<file path="config.mk">
export PLATFORM = asap7
export DESIGN_NAME = spike_window_counter
export DESIGN_NICKNAME = d
export VERILOG_FILES = /design/src/rtl/spike_window_counter.sv
export SDC_FILE = /design/constraint.sdc
export NUM_CORES = 1
export LEC_CHECK = 0
export BUFFER_PORTS_ARGS = -buffer_cell BUFx4_ASAP7_75t_R
export CAP_MARGIN = 20
export CELL_PAD_IN_SITES_DETAIL_PLACEMENT = 1
export CELL_PAD_IN_SITES_GLOBAL_PLACEMENT = 1
export CORE_ASPECT_RATIO = 0.7
export CORE_MARGIN = 1
export CORE_UTILIZATION = 49
export CORNER = BC
export CTS_CLUSTER_SIZE = 8
export DETAILED_ROUTE_END_ITERATION = 8
export PLACE_DENSITY = 0.83
export SLEW_MARGIN = 20
export SYNTH_ARGS = -nofsm -noshare
export SYNTH_HDL_FRONTEND = slang
export SYNTH_SLANG_ARGS = --single-unit
</file>
<file path="constraint.sdc">
# times in ps, capacitances in fF
create_clock -name clk -period 736 [get_ports clk]
set_clock_uncertainty 10 [all_clocks]
set_input_delay 147.2 -clock clk [delete_from_list [all_inputs] [get_ports clk]]
set_output_delay 147.2 -clock clk [all_outputs]
set_load 3 [all_outputs]
</file>
<file path="src/rtl/spike_window_counter.sv">
// spike_window_counter: counts spikes per neuron over back-to-back windows of
// L cycles with saturating counters. Each completed window is presented on a
// valid/ready output. A window that completes while the previous result is
// still held is dropped, and the sticky overrun flag is set.
module spike_window_counter #(
  parameter int NUM_NEURONS = 8,
  parameter int CNT_W       = 8,
  parameter int WIN_W       = 16
) (
  input  logic                         clk,
  input  logic                         reset,
  input  logic                         enable,
  input  logic [WIN_W-1:0]             win_len,
  input  logic [NUM_NEURONS-1:0]       spike_in,
  output logic                         out_valid,
  input  logic                         out_ready,
  output logic [NUM_NEURONS*CNT_W-1:0] out_counts,
  output logic [7:0]                   out_win_id,
  output logic                         overrun
);

  typedef enum logic {
    IDLE,
    COUNT
  } state_t;

  localparam logic [CNT_W-1:0] CNT_MAX = '1;

  state_t                         state;
  logic [WIN_W-1:0]               len_q;
  logic [WIN_W-1:0]               phase;
  logic [NUM_NEURONS*CNT_W-1:0]   acc;
  logic [NUM_NEURONS*CNT_W-1:0]   acc_next;
  logic [7:0]                     win_cnt;
  logic [WIN_W-1:0]               len_eff;
  logic                           win_end;
  logic                           accept;
  logic                           load;

  // Saturating per-neuron accumulate of this edge's spike sample
  always_comb begin
    acc_next = '0;
    for (int unsigned n = 0; n < NUM_NEURONS; n++) begin
      if (spike_in[n] && (acc[n*CNT_W +: CNT_W] != CNT_MAX))
        acc_next[n*CNT_W +: CNT_W] = acc[n*CNT_W +: CNT_W] + CNT_W'(1);
      else
        acc_next[n*CNT_W +: CNT_W] = acc[n*CNT_W +: CNT_W];
    end
  end

  // Window-end and handshake decode; a zero window length counts as one cycle
  always_comb begin
    len_eff = (win_len == '0) ? WIN_W'(1) : win_len;
    win_end = (state == COUNT) && (phase == (len_q - WIN_W'(1)));
    accept  = out_valid && out_ready;
    load    = win_end && (!out_valid || out_ready);
  end

  // Window sequencing, result register and output handshake
  always_ff @(posedge clk or posedge reset) begin
    if (reset) begin
      state      <= IDLE;
      len_q      <= WIN_W'(1);
      phase      <= '0;
      acc        <= '0;
      win_cnt    <= '0;
      out_valid  <= 1'b0;
      out_counts <= '0;
      out_win_id <= '0;
      overrun    <= 1'b0;
    end else begin
      // A load later in this block overrides the accept-driven clear
      if (accept)
        out_valid <= 1'b0;

      case (state)
        IDLE: begin
          if (enable) begin
            len_q <= len_eff;
            phase <= '0;
            acc   <= '0;
            state <= COUNT;
          end
        end
        COUNT: begin
          // Window end takes priority over an enable drop on the same edge
          if (win_end) begin
            if (load) begin
              out_counts <= acc_next;
              out_win_id <= win_cnt;
              out_valid  <= 1'b1;
            end else begin
              overrun <= 1'b1;
            end
            win_cnt <= win_cnt + 8'd1;
            acc     <= '0;
            phase   <= '0;
            len_q   <= len_eff;
            state   <= enable ? COUNT : IDLE;
          end else if (!enable) begin
            acc   <= '0;
            phase <= '0;
            state <= IDLE;
          end else begin
            acc   <= acc_next;
            phase <= phase + WIN_W'(1);
          end
        end
        default: state <= IDLE;
      endcase
    end
  end

endmodule

</file>
== After elaboration in Yosys (flattened, before gate mapping) ==
Cells that the tools add are included.

* Register bits: 179
* Bits in latches: 0
* RAM bits: 0
* Memory bits (read-only): 0
* Input port bits: 28
* Output and inout bits: 74
* Memories kept: 0

* $add $sub $neg: 11
* Multiply operators: 0
* Div/mod/pow operators: 0
* Magnitude comparators: 0
* Equal/unequal tests: 11
* Shifts and indexed selects: 0
* Multiplexer cells: 25
* Bitwise logic cells: 2
* Reductions and logical operators: 18

{| class="wikitable"
|+ Operators with widths
! operator !! number
|-
| $mux 64 || 3
|-
| $pmux 64 s2 || 1
|-
| $mux 16 || 6
|-
| $add 8x1->8 const B || 9
|-
| $mux 8 || 8
|-
| $ne 8x8->1 const B || 8
|-
| $pmux 16 s2 || 2
|-
| $add 16x1->16 const B || 1
|-
| $eq 16x16->1 || 1
|-
| $logic_not 16->1 || 1
|-
| $sub 16x1->16 const B || 1
|-
| $logic_and 1x1->1 || 11
|-
| $reduce_and 3->1 || 2
|-
| $mux 1 || 5
|-
| $reduce_and 2->1 || 2
|-
| $ne 2x1->1 const B || 1
|-
| $ne 2x2->1 const B || 1
|-
| $not 1->1 || 2
|-
| $logic_not 1->1 || 1
|-
| $logic_or 1x1->1 || 1
|}

== Longest topological paths before layout ==
Gate-level depths: netlist of run 1.

* Depth in word-level cells: 7
* Mapped depth: 11

== Worst setup path after synthesis of run 1 ==
OpenSTA, ideal clock, no wires.

* Kind: register -> register
* Start point: reg len_q[2]
* End point: reg out_counts[47]
* Library setup time: 14.7 ps
* Arrival time: 299.3 ps
* Data required time: 711.3 ps
* Setup slack: 412.0 ps
* Stages on the path, launching flop included: 12
* Path buffers: 3
* Cell sequence: DFFASRHQNx1 AND4x2 BUFx6f AND3x1 XNOR2x2 OR5x1 AO21x2 OR4x1 BUFx6f BUFx4f NAND2x1 OA21x2

* Cells in the longest elaborated chain, start to end: 5

{| class="wikitable"
|+ RTL lines
! what !! RTL line !! source
|-
| from (decl) || 30 || <nowiki>logic [WIN_W-1:0] len_q;</nowiki>
|-
| from (signal assigned) || 79 || <nowiki>len_q <= len_eff;</nowiki>
|-
| from (signal assigned) || 98 || <nowiki>len_q <= len_eff;</nowiki>
|-
| $sub 16x1->16 (*) || 54 || <nowiki>win_end = (state == COUNT) && (phase == (len_q - WIN_W'(1)));</nowiki>
|-
| $eq 16x16->1 (*) || 54 ||
|-
| $logic_and 1x1->1 (*) || 54 ||
|-
| $logic_and 1x1->1 || 56 || <nowiki>load = win_end && (!out_valid || out_ready);</nowiki>
|-
| $reduce_and 3->1 (no source line) (*) || n/a ||
|-
| to (signal assigned) || 89 || <nowiki>out_counts <= acc_next;</nowiki>
|-
| to (decl) || 17 || <nowiki>output logic [NUM_NEURONS*CNT_W-1:0] out_counts,</nowiki>
|}

Every way passes the cells marked *; elsewhere a longest branch is shown, timed or not.
A chain may end at the register's enable or synchronous reset.

== Worst setup path in the final report of run 1 ==
* Start point: reg len_q[0]
* End point: reg acc[29]

* Cells in the longest elaborated chain, start to end: 5

{| class="wikitable"
|+ RTL lines
! what !! RTL line !! source
|-
| $sub 16x1->16 || 54 ||
|-
| $eq 16x16->1 || 54 ||
|-
| $logic_and 1x1->1 || 54 ||
|-
| $mux 64 || 87 || <nowiki>if (win_end) begin</nowiki>
|-
| $pmux 64 s2 || 76 || <nowiki>case (state)</nowiki>
|-
| to (signal assigned) || 105 || <nowiki>acc <= acc_next;</nowiki>
|-
| to (decl) || 32 || <nowiki>logic [NUM_NEURONS*CNT_W-1:0] acc;</nowiki>
|}

No other way between the ends.

==> results by group, run 1 <==
Worst setup path
  – Cell family with most CP delay: simple AND/OR/NAND/NOR gates
  – CP dominant cell by count: AND5x1
  – Slowest stage delay, CP: 58 ps
  – Crit path arrival time: 486 ps
  – Slowest-stage cell, CP: DFFASRHQNx1
  – CP Cell Sequence: AND4x2, AND5x1, XNOR2x2, OR5x1, AO21x2, OA21x2, BUFx3, AND5x1, AO21x1
  – Crit start category: flip-flop
  – Critical Path End Type: flip-flop
  – Crit path max fanout: 59
  – Worst Path Buf+Inv: 1
  – Critical path class: reg2reg
  – Data required, critical path: 784 ps

Die
  – Starting Density: 49.8%
  – Ports: 102
  – Num rows: 53
  – Die ar.: 375 um2
  – Chip width: 22.7 um
  – Core ar.: 296 um2
  – Die height: 16.5 um

CTS
  – Clock transition at path regs: 15 ps
  – Total setup buffers inserted after CTS: 0
  – TritonCTS clock tree: built
  – Clock Tree Root: BUFx4
  – CTS buffer count: 17
  – Hold_buf cts: 0
  – CTS Buffer Depth: 2
  – Clock Latency Late Sink: 64 ps
  – CTS H-tree lvls: 4
  – Num Clock Sinks: 179
  – # resized after CTS: 0

Min path
  – Worst hold path type: reg2reg

Global routing
  – First-pass GRT wire length: 4830 um
  – GRT Residual Overflow: 0
  – Vias in the first global route: 9671
  – Largest net degree at the start of global routing: 96
  – GRT Util Overall: 9.85%

Final layout
  – Layout area overhead: 15.9%
  – Antenna diodes: 0
  – Share of layout cells above drive strength 1: 26.2%
  – Layout Nets: 1349
  – Core Util, Final: 57.7%
  – Final std cells w/o fill: 1440

Timing
  – # setup viols final: 0
  – Tmin final: 438 ps
  – Hold WS: 30.6 ps
  – Hold Violations, Final: 0
  – Post-route setup TNS: 0 ps
  – Worst slew margin: 19.4%
  – RSZ-0062 raised after global routing: no
  – Worst-Margin Slew: 258 ps
  – Peak Freq: 2280 MHz
  – Period utilization: 59.5%
  – Slew Viols, Final: 0

Drt
  – Wirelength per Cell: 2.07 um
  – DR vias/cell: 7.21
  – DR iter-0 viols: 275
  – Via count: 10.4k
  – DR DRC count: 0
  – Drt pass-1 iters: 4
  – Final wirelength: 2980 um
  – Antenna-violating nets left: 0

Power and ir drop
  – Overall Power: 0.000704 W
  – Leakage: 91.2 nW
  – Max VDD drop: 1.50 mV
  – Power per standard cell area: 4120 nW/um2

Synthesis
  – Distinct cell type count after synthesis: 35
  – Synthesized area: 147 um2
  – Avg Inst Size Synth: 0.139 um2
  – #FFs+latches synth: 179
  – Cell count after synthesis: 1059
  – Share of the yosys chip area belonging to registers: 46.0%
  – Yosys warnings: 1

Run status
  – Outcome: finished, final reports clean

Placed design
  – Port buffer count: 101
  – Placed cells: 1408
  – Post-DP HPWL: 2090 um
  – Gpl congestion: 0.543

Job
  – Max cap viols: 0
synthesized netlist by cell type:
cell type | instances | share of area [%]
XNOR2x2 | 69 | 7.5
BUFx2 | 20 | 0.99
TIEHIx1 | 1 | 0.030
BUFx6f | 8 | 0.79
AOI221x1 | 1 | 0.14
AO21x2 | 21 | 1.5
NOR2x1 | 56 | 3.3
OR2x2 | 18 | 1.1
OR4x1 | 19 | 1.3
OA211x2 | 1 | 0.079
OAI21x1 | 25 | 2.0
AND2x2 | 10 | 0.59
BUFx12f | 1 | 0.18
BUFx3 | 10 | 0.59
AOI211x1 | 1 | 0.12
BUFx4f | 6 | 0.47
AND3x1 | 43 | 2.6
AOI22x1 | 2 | 0.20
NAND2x1 | 64 | 3.8
AND4x2 | 1 | 0.079
OR3x1 | 47 | 2.8
DFFASRHQNx1 | 179 | 46
OA21x2 | 80 | 5.5
OAI22x1 | 4 | 0.40
AO21x1 | 108 | 6.4
OR5x1 | 16 | 1.3
AND5x1 | 7 | 0.55
NAND3x1 | 4 | 0.44
AO22x1 | 2 | 0.18
XOR2x2 | 4 | 0.44
AND4x1 | 27 | 1.9
INVx1 | 188 | 5.6
NOR2x2 | 1 | 0.099
AO32x1 | 10 | 0.79
AOI21x1 | 5 | 0.40
registers in the layout (all words and copies together) (netlist names):
signal / count
acc: 64
len_q: 16
out_counts: 64
out_valid: 1
out_win_id: 8
overrun: 1
phase: 16
state: 1
win_cnt: 8
cells in the final DEF, fill, tap and decap left out, drive strengths merged, types with 2 or more instances in the layout:
cell type and count:
XOR2 4, TIEHI 179, AND2 10, OAI22 4, OAI21 25, AND5 7
AOI21 5, AO32 10, AND4 28, BUF 133, OA21 80, AO21 129
NAND2 64, INV 197, AO22 2, OR3 47, AND3 43, XNOR2 69
NAND3 4, DFFASRHQN 179, OR2 18, NOR2 57, OR4 19, OR5 16
AOI22 2
metal layers:
metal / wire length (um) / vias to the layer above / GRT usage (%) / part of all wire (%)
M4: 249 / 87 / 2.37 / 8.4
M3: 1400 / 542 / 18.7 / 47
M5: 73 / 0 / 2.00 / 2.5
M7: 0 / - / 0 / 0
M1: - / 3848 / - / -
M6: 0 / 0 / 0 / 0
M2: 1250 / 5907 / 25.4 / 42
layout make-up:
class                           instances  area [um2]
Fill cell                            2155         125
Sequential cell                       179        67.9
Multi-Input combinational cell        646        66.9
Timing Repair Buffer                  110        11.6
Inverter                              188        8.25
Tie cell                              179        7.83
Clock buffer                           23        4.49
Tap cell                              106        3.09
Clock inverter                          9       0.787
kinds of logic (layout without fill, tap and decap cells):
group,after synthesis,count (layout),synth area share (%)
buf+inv,233,330,8.60
compound gates,260,260,17.7
other cells,1,179,0.0297
xor+xnor,73,73,7.94
flops,179,179,46.0
simple gates,313,313,19.7
through the flow:
stage / worst slack [ps] / instance area (um2)
5_1_grt: 287 / 171
3_5_place_dp: 309 / 166
3_3_place_gp: 314 / 165
6_report: 298 / 171
2_1_floorplan: 115 / 155
4_1_cts: 307 / 171
where the power goes:
group	leakage [nW]	switching (W)	internal, W
Combinational	66.5	0.0000567	0.0000503
Clock	4.83	0.000143	0.000177
Sequential	19.9	0.0000129	0.000264
Total	91.2	0.000213	0.000491
worst paths after layout:
path	from	cells after the start	end	slack, ps
worst max-delay path	len_q[0]	9	acc[29]	298
worst min-delay path	out_counts[34]	1	out_counts[34]	31
worst max register to register	len_q[0]	9	acc[29]	298
worst min register to register	out_counts[34]	1	out_counts[34]	31
max in group asynchronous	reset	3	len_q[0]	497
min in group asynchronous	reset	2	out_win_id[7]	95
(Power assumes the default switching activity.)
==> run 2: changes to the inputs <==
clock period = 450 ps   (was 736 ps; I/O delays follow)
==> run 2 against run 1 <==
  * Die area unchanged
  * First-iteration DRC count decreased by 33%
  * Highest routed layer unchanged
  * Critical path type unchanged
  * Clock power increased by 68%
  * Flip-flop and latch count unchanged
  * Worst hold slack got worse by 4.0 ps
  * Setup slack got worse by 250 ps
==> results by group, run 2 (synthesis gave the netlist of run 1 again) <==
Run status
  – Outcome: finished, final reports clean

Worst setup path
  – Data required, critical path: 488 ps (-296 ps)
  – R2r endpoint: out_counts[58]
  – Worst r2r path cells: 9 (unchanged)
  – Crit start category: flip-flop
  – RR Startpoint: len_q[0]
  – Critical Path End Type: flip-flop
  – Crit path arrival time: 436 ps (-50 ps)
  – Reg2Reg Setup Slack: 53 ps (-246 ps)
  – Crit path max fanout: 40 (-32%)
  – Critical path class: reg2reg

Die
  – Starting Density: 49.8% (unchanged)
  – Die height: 16.5 um (unchanged)
  – Die ar.: 375 um2 (unchanged)
  – Num rows: 53 (unchanged)
  – Ports: 102 (unchanged)
  – Chip width: 22.7 um (unchanged)
  – Core ar.: 296 um2 (unchanged)

Final layout
  – Design area: 172 um2 (+0.45%)
  – Share of layout cells above drive strength 1: 26.7% (+0.55 points)
  – Antenna diodes: 0 (unchanged)
  – Number of fill cells: 2136 (-0.88%)
  – Largest regs: acc: 64 flops, out_counts: 64 flops
  – Final std cells w/o fill: 1450 (+0.69%)
  – Layout area overhead: 16.4%
  – Layout Nets: 1359 (+0.74%)
  – Most common cell after layout, fill and taps aside: INVx1
  – Core Util, Final: 58.0% (+0.26 points)
  – Most frequent cells in the layout: INVx1, DFFASRHQNx1, TIEHIx1

Timing
  – Worst-Margin Slew: 123 ps (-135 ps)
  – Period utilization: 88.3% (+29 points)
  – # setup viols final: 0 (unchanged)
  – Worst slew margin: 61.5% (+42 points)
  – Tmin final: 397 ps (-40.5 ps)
  – Peak Freq: 2520 MHz (+10%)
  – RSZ-0062 raised after global routing: no
  – Hold Violations, Final: 0 (unchanged)
  – Slew Viols, Final: 0 (unchanged)
  – Post-route setup TNS: 0 ps (unchanged)

CTS
  – # resized after CTS: 0 (unchanged)
  – Clock Tree Root: BUFx4
  – Clock transition at path regs: 13 ps (-2 ps)
  – TritonCTS clock tree: built
  – CTS Buffer Depth: 2 (unchanged)
  – CTS H-tree lvls: 4 (unchanged)
  – Num Clock Sinks: 179 (unchanged)
  – CTS buffer count: 17 (unchanged)
  – Hold_buf cts: 0 (unchanged)
  – Total setup buffers inserted after CTS: 0 (unchanged)
  – Clock Latency Late Sink: 65 ps (about the same)

Min path
  – Hold Path Sink: state
  – Worst hold path type: in2reg
  – HP Start: enable
  – Hold depth: 1 (unchanged)

Power and ir drop
  – P_sw: 0.000353 W (+65%)
  – Max VDD drop: 3.10 mV (+110%)
  – Power per standard cell area: 6780 nW/um2 (+65%)
  – P_int: 0.000811 W (+65%)
  – Leakage: 92.0 nW (+0.87%)
  – Logic gate share of total power: 15.0% (-0.2 points)
  – Clk pwr share: 46.3% (+0.8 points)
  – Sequential power share: 38.7% (-0.6 points)
  – Switching share of power: 30.3% (about the same)

Global routing
  – GRT Util Overall: 10.2% (+0.35 points)
  – First-pass GRT wire length: 4950 um (+2.4%)
  – GRT Residual Overflow: 0 (unchanged)
  – Vias in the first global route: 9846 (+1.8%)
  – Largest net degree at the start of global routing: 66 (-31%)

Drt
  – Antenna-violating nets left: 0 (unchanged)
  – DR DRC count: 0 (unchanged)
  – Final wirelength: 3060 um (+2.9%)
  – DR iter-0 viols: 183 (-33%)
  – Via count: 10.4k (+0.077%)
  – Drt pass-1 iters: 4 (unchanged)
  – Wirelength per Cell: 2.11 um (+2.2%)
  – DR vias/cell: 7.17 (-0.61%)

Placed design
  – Area post-placement: 166 um2 (+0.38%)
  – Gpl congestion: 0.548 (+0.99%)
  – Post-DP HPWL: 2240 um (+7.1%)
  – Port buffer count: 101 (unchanged)
  – Placed cells: 1418 (+0.71%)

Job
  – Max cap viols: 0 (unchanged)
run 2: metrics by stage:
stage / hold WS (ps) / power (W) / setup WS, ps
2_1_floorplan: 28.0 / 0.000594 / 115
3_3_place_gp: 29.8 / 0.000631 / 73.5
3_5_place_dp: 29.8 / 0.000633 / 66.5
4_1_cts: 23.5 / 0.00117 / 63.3
5_1_grt: 21.8 / 0.00120 / 44.6
6_report: 26.6 / 0.00116 / 52.7
run 2: worst max path at each step:
stage | from | endpoint | slack [ps] | depth (start not counted)
after global placement | len_q[0] | out_counts[8] | 73 | 9
final | len_q[0] | out_counts[58] | 53 | 9
after CTS | len_q[0] | out_counts[63] | 63 | 9
after floorplan | reset | len_q[0] | 115 | 1
after detailed placement | len_q[0] | out_counts[44] | 67 | 9
after global routing | len_q[0] | out_counts[54] | 45 | 9
run 2: area by class of cell:
class / instances / area [um2] / share of cell area [%]
tie cells: 179 / 7.83 / 4.56
clock inverters: 9 / 0.773 / 0.450
well taps: 106 / 3.09 / 1.80
inverters: 188 / 8.27 / 4.82
flip-flops and latches: 179 / 67.9 / 39.5
clock buffers: 23 / 4.65 / 2.71
repair buffers: 120 / 12.3 / 7.15
multi-input cells: 646 / 66.9 / 39.0
run 2: power groups by stage:
stage	sequential [W]	combinational (W)	clock (W)
4_1_cts	0.000451	0.000174	0.000542
2_1_floorplan	0.000459	0.000135	0
6_report	0.000451	0.000174	0.000539
5_1_grt	0.000452	0.000183	0.000562
3_3_place_gp	0.000460	0.000171	0
3_5_place_dp	0.000460	0.000173	0
run 2: critical path: stages, from the launching register on:
cell         delay [ps]
DFFASRHQNx1          57
AND4x2               48
AND5x1               35
XNOR2x2              25
OR5x1                31
AO21x2               24
OR4x2                59
BUFx6f               35
NAND2x1              16
OA21x2               17
run 2: metal layers:
metal	track usage, %	vias to the layer above	wire, um
M1	-	3868	-
M2	26.1	5886	1250
M3	19.5	551	1470
M4	2.78	87	281
M5	1.87	0	69
M6	0	0	0
M7	0	-	0
==> run 3: changes to the inputs <==
BUFFER_PORTS_ARGS = unset   (was -buffer_cell BUFx4_ASAP7_75t_R)
CORE_UTILIZATION = 52   (was 49)
DONT_BUFFER_PORTS = 1   (was unset)
==> run 3 against run 2 <==
  * Cell count fell by 7.6%
  * Register-to-register slack barely moved
  * Die area fell by 5.2%
  * Setup slack got worse by 0.76 ps
  * Critical endpoint is now out_counts[46]
  * Highest routed layer unchanged
==> results by group, run 3 (synthesis gave the netlist of run 1 again) <==
CTS
  – Clock Latency Late Sink: 65 ps (about the same)
  – CTS buffer count: 17 (unchanged)
  – Clock Tree Root: BUFx4
  – CTS Buffer Depth: 2 (unchanged)
  – TritonCTS clock tree: built
  – Total setup buffers inserted after CTS: 0 (unchanged)
  – # resized after CTS: 0 (unchanged)
  – Hold_buf cts: 0 (unchanged)
  – Clock transition at path regs: 16 ps (+4 ps)
  – Num Clock Sinks: 179 (unchanged)
  – CTS H-tree lvls: 4 (unchanged)

Worst setup path
  – Crit path arrival time: 437 ps (about the same)
  – Data required, critical path: 489 ps (about the same)
  – Crit path max fanout: 47 (+18%)
  – Critical Path End Type: flip-flop
  – Critical path class: reg2reg
  – Crit start category: flip-flop

Min path
  – Worst hold path type: in2reg

Die
  – Die height: 16.1 um (-2.6%)
  – Chip width: 22.1 um (-2.7%)
  – Die ar.: 356 um2 (-5.2%)
  – Core ar.: 277 um2 (-6.5%)
  – Ports: 102 (unchanged)
  – Num rows: 51 (-3.8%)
  – Starting Density: 53.3% (+3.5 points)

Drt
  – Final wirelength: 2960 um (-3.4%)
  – DR vias/cell: 7.40 (+3.2%)
  – Wirelength per Cell: 2.21 um (+4.5%)
  – Antenna-violating nets left: 0 (unchanged)
  – DR iter-0 viols: 210 (+15%)
  – Via count: 9914 (-4.6%)
  – Drt pass-1 iters: 4 (unchanged)
  – DR DRC count: 0 (unchanged)

Global routing
  – Largest net degree at the start of global routing: 76 (+15%)
  – First-pass GRT wire length: 4750 um (-3.9%)
  – GRT Util Overall: 10.2% (about the same)
  – Vias in the first global route: 9371 (-4.8%)
  – GRT Residual Overflow: 0 (unchanged)

Timing
  – # setup viols final: 0 (unchanged)
  – Slew Viols, Final: 0 (unchanged)
  – Worst slew margin: 25.0% (-37 points)
  – Worst-Margin Slew: 240 ps (+117 ps)
  – RSZ-0062 raised after global routing: no
  – Fin worst setup slack: 52.0 ps (-0.761 ps)
  – Tmin final: 398 ps (+0.761 ps)
  – Post-route setup TNS: 0 ps (unchanged)
  – Period utilization: 88.5% (+0.17 points)
  – Hold Violations, Final: 0 (unchanged)
  – Peak Freq: 2510 MHz (-0.19%)

Placed design
  – Placed cells: 1308 (-7.8%)
  – Post-DP HPWL: 2100 um (-6.4%)
  – Gpl congestion: 0.535 (-2.5%)
  – Port buffer count: 0 (-100%)
  – Setup slack after placement: 66.7 ps (+0.175 ps)

Final layout
  – Number of fill cells: 1993 (-6.7%)
  – Final std cells w/o fill: 1340 (-7.6%)
  – Antenna diodes: 0 (unchanged)
  – Layout area overhead: 8.95%
  – Share of layout cells above drive strength 1: 20.4% (-6.3 points)
  – Layout Nets: 1253 (-7.8%)
  – Most frequent cells in the layout: INVx1, DFFASRHQNx1, TIEHIx1
  – Largest regs: acc: 64 flops, out_counts: 64 flops
  – Most common cell after layout, fill and taps aside: INVx1

Job
  – Max cap viols: 0 (unchanged)

Run status
  – Outcome: finished, final reports clean

Power and ir drop
  – Leakage: 80.3 nW (-13%)
  – Max VDD drop: 3.28 mV (+5.8%)
  – Power per standard cell area: 6970 nW/um2 (+2.7%)
[run 3: cell types whose count changed in the layout (fill, tap and decap cells not counted), sizes merged]
cell and delta:
BUF -106
[run 3: worst paths after layout]
check / startpoint / depth (start not counted) / slack [ps] / end
min in group asynchronous: reset / 1 / 9 / win_cnt[6]
max in group asynchronous: reset / 2 / 291 / acc[18]
worst min-delay path: enable / 0 / 5 / state
worst max-delay path: len_q[2] / 9 / 52 / out_counts[46]
worst min register to register: out_counts[34] / 1 / 30 / out_counts[34]
worst max register to register: len_q[2] / 9 / 52 / out_counts[46]
[run 3: layout make-up]
type	count	area (um2)	area share [%]
Sequential cell	179	67.9	42.2
Multi-Input combinational cell	646	66.9	41.6
Inverter	188	8.27	5.15
Tie cell	179	7.83	4.87
Clock buffer	23	4.39	2.73
Tap cell	102	2.97	1.85
Timing Repair Buffer	14	1.63	1.02
Clock inverter	9	0.816	0.508
[run 3: per-layer routing]
metal | track usage [%] | vias to the layer above | routed length (um)
M7 | 0 | - | 0
M6 | 0 | 0 | 0
M5 | 2.33 | 0 | 83
M4 | 2.80 | 88 | 254
M3 | 19.2 | 490 | 1380
M2 | 26.1 | 5680 | 1240
M1 | - | 3656 | -
[run 3: metrics by stage]
stage | hold WS [ps] | total power [W] | instance area [um2] | utilization [%]
after detailed placement | 30.1 | 0.000608 | 155 | 56.2
after CTS | 2.25 | 0.00112 | 161 | 58.1
final | 4.75 | 0.00112 | 161 | 58.1
after global routing | 1.62 | 0.00115 | 161 | 58.1
after global placement | 30.0 | 0.000606 | 155 | 56.2
after floorplan | 28.0 | 0.000594 | 155 | -
[run 3: power by group]
part           internal (W)  leakage [nW]  switching [W]
combinational     0.0000610          55.6      0.0000869
clock              0.000283          4.75       0.000237
sequential         0.000431          19.9      0.0000207
[run 3: worst max-delay path, stage by stage (launching register included)]
cell         delay [ps]
DFFASRHQNx1          59
AND4x2               46
AND5x1               35
XNOR2x2              26
OR5x1                31
AO21x2               24
OR4x2                56
BUFx6f               35
NAND2x1              17
OA21x2               18
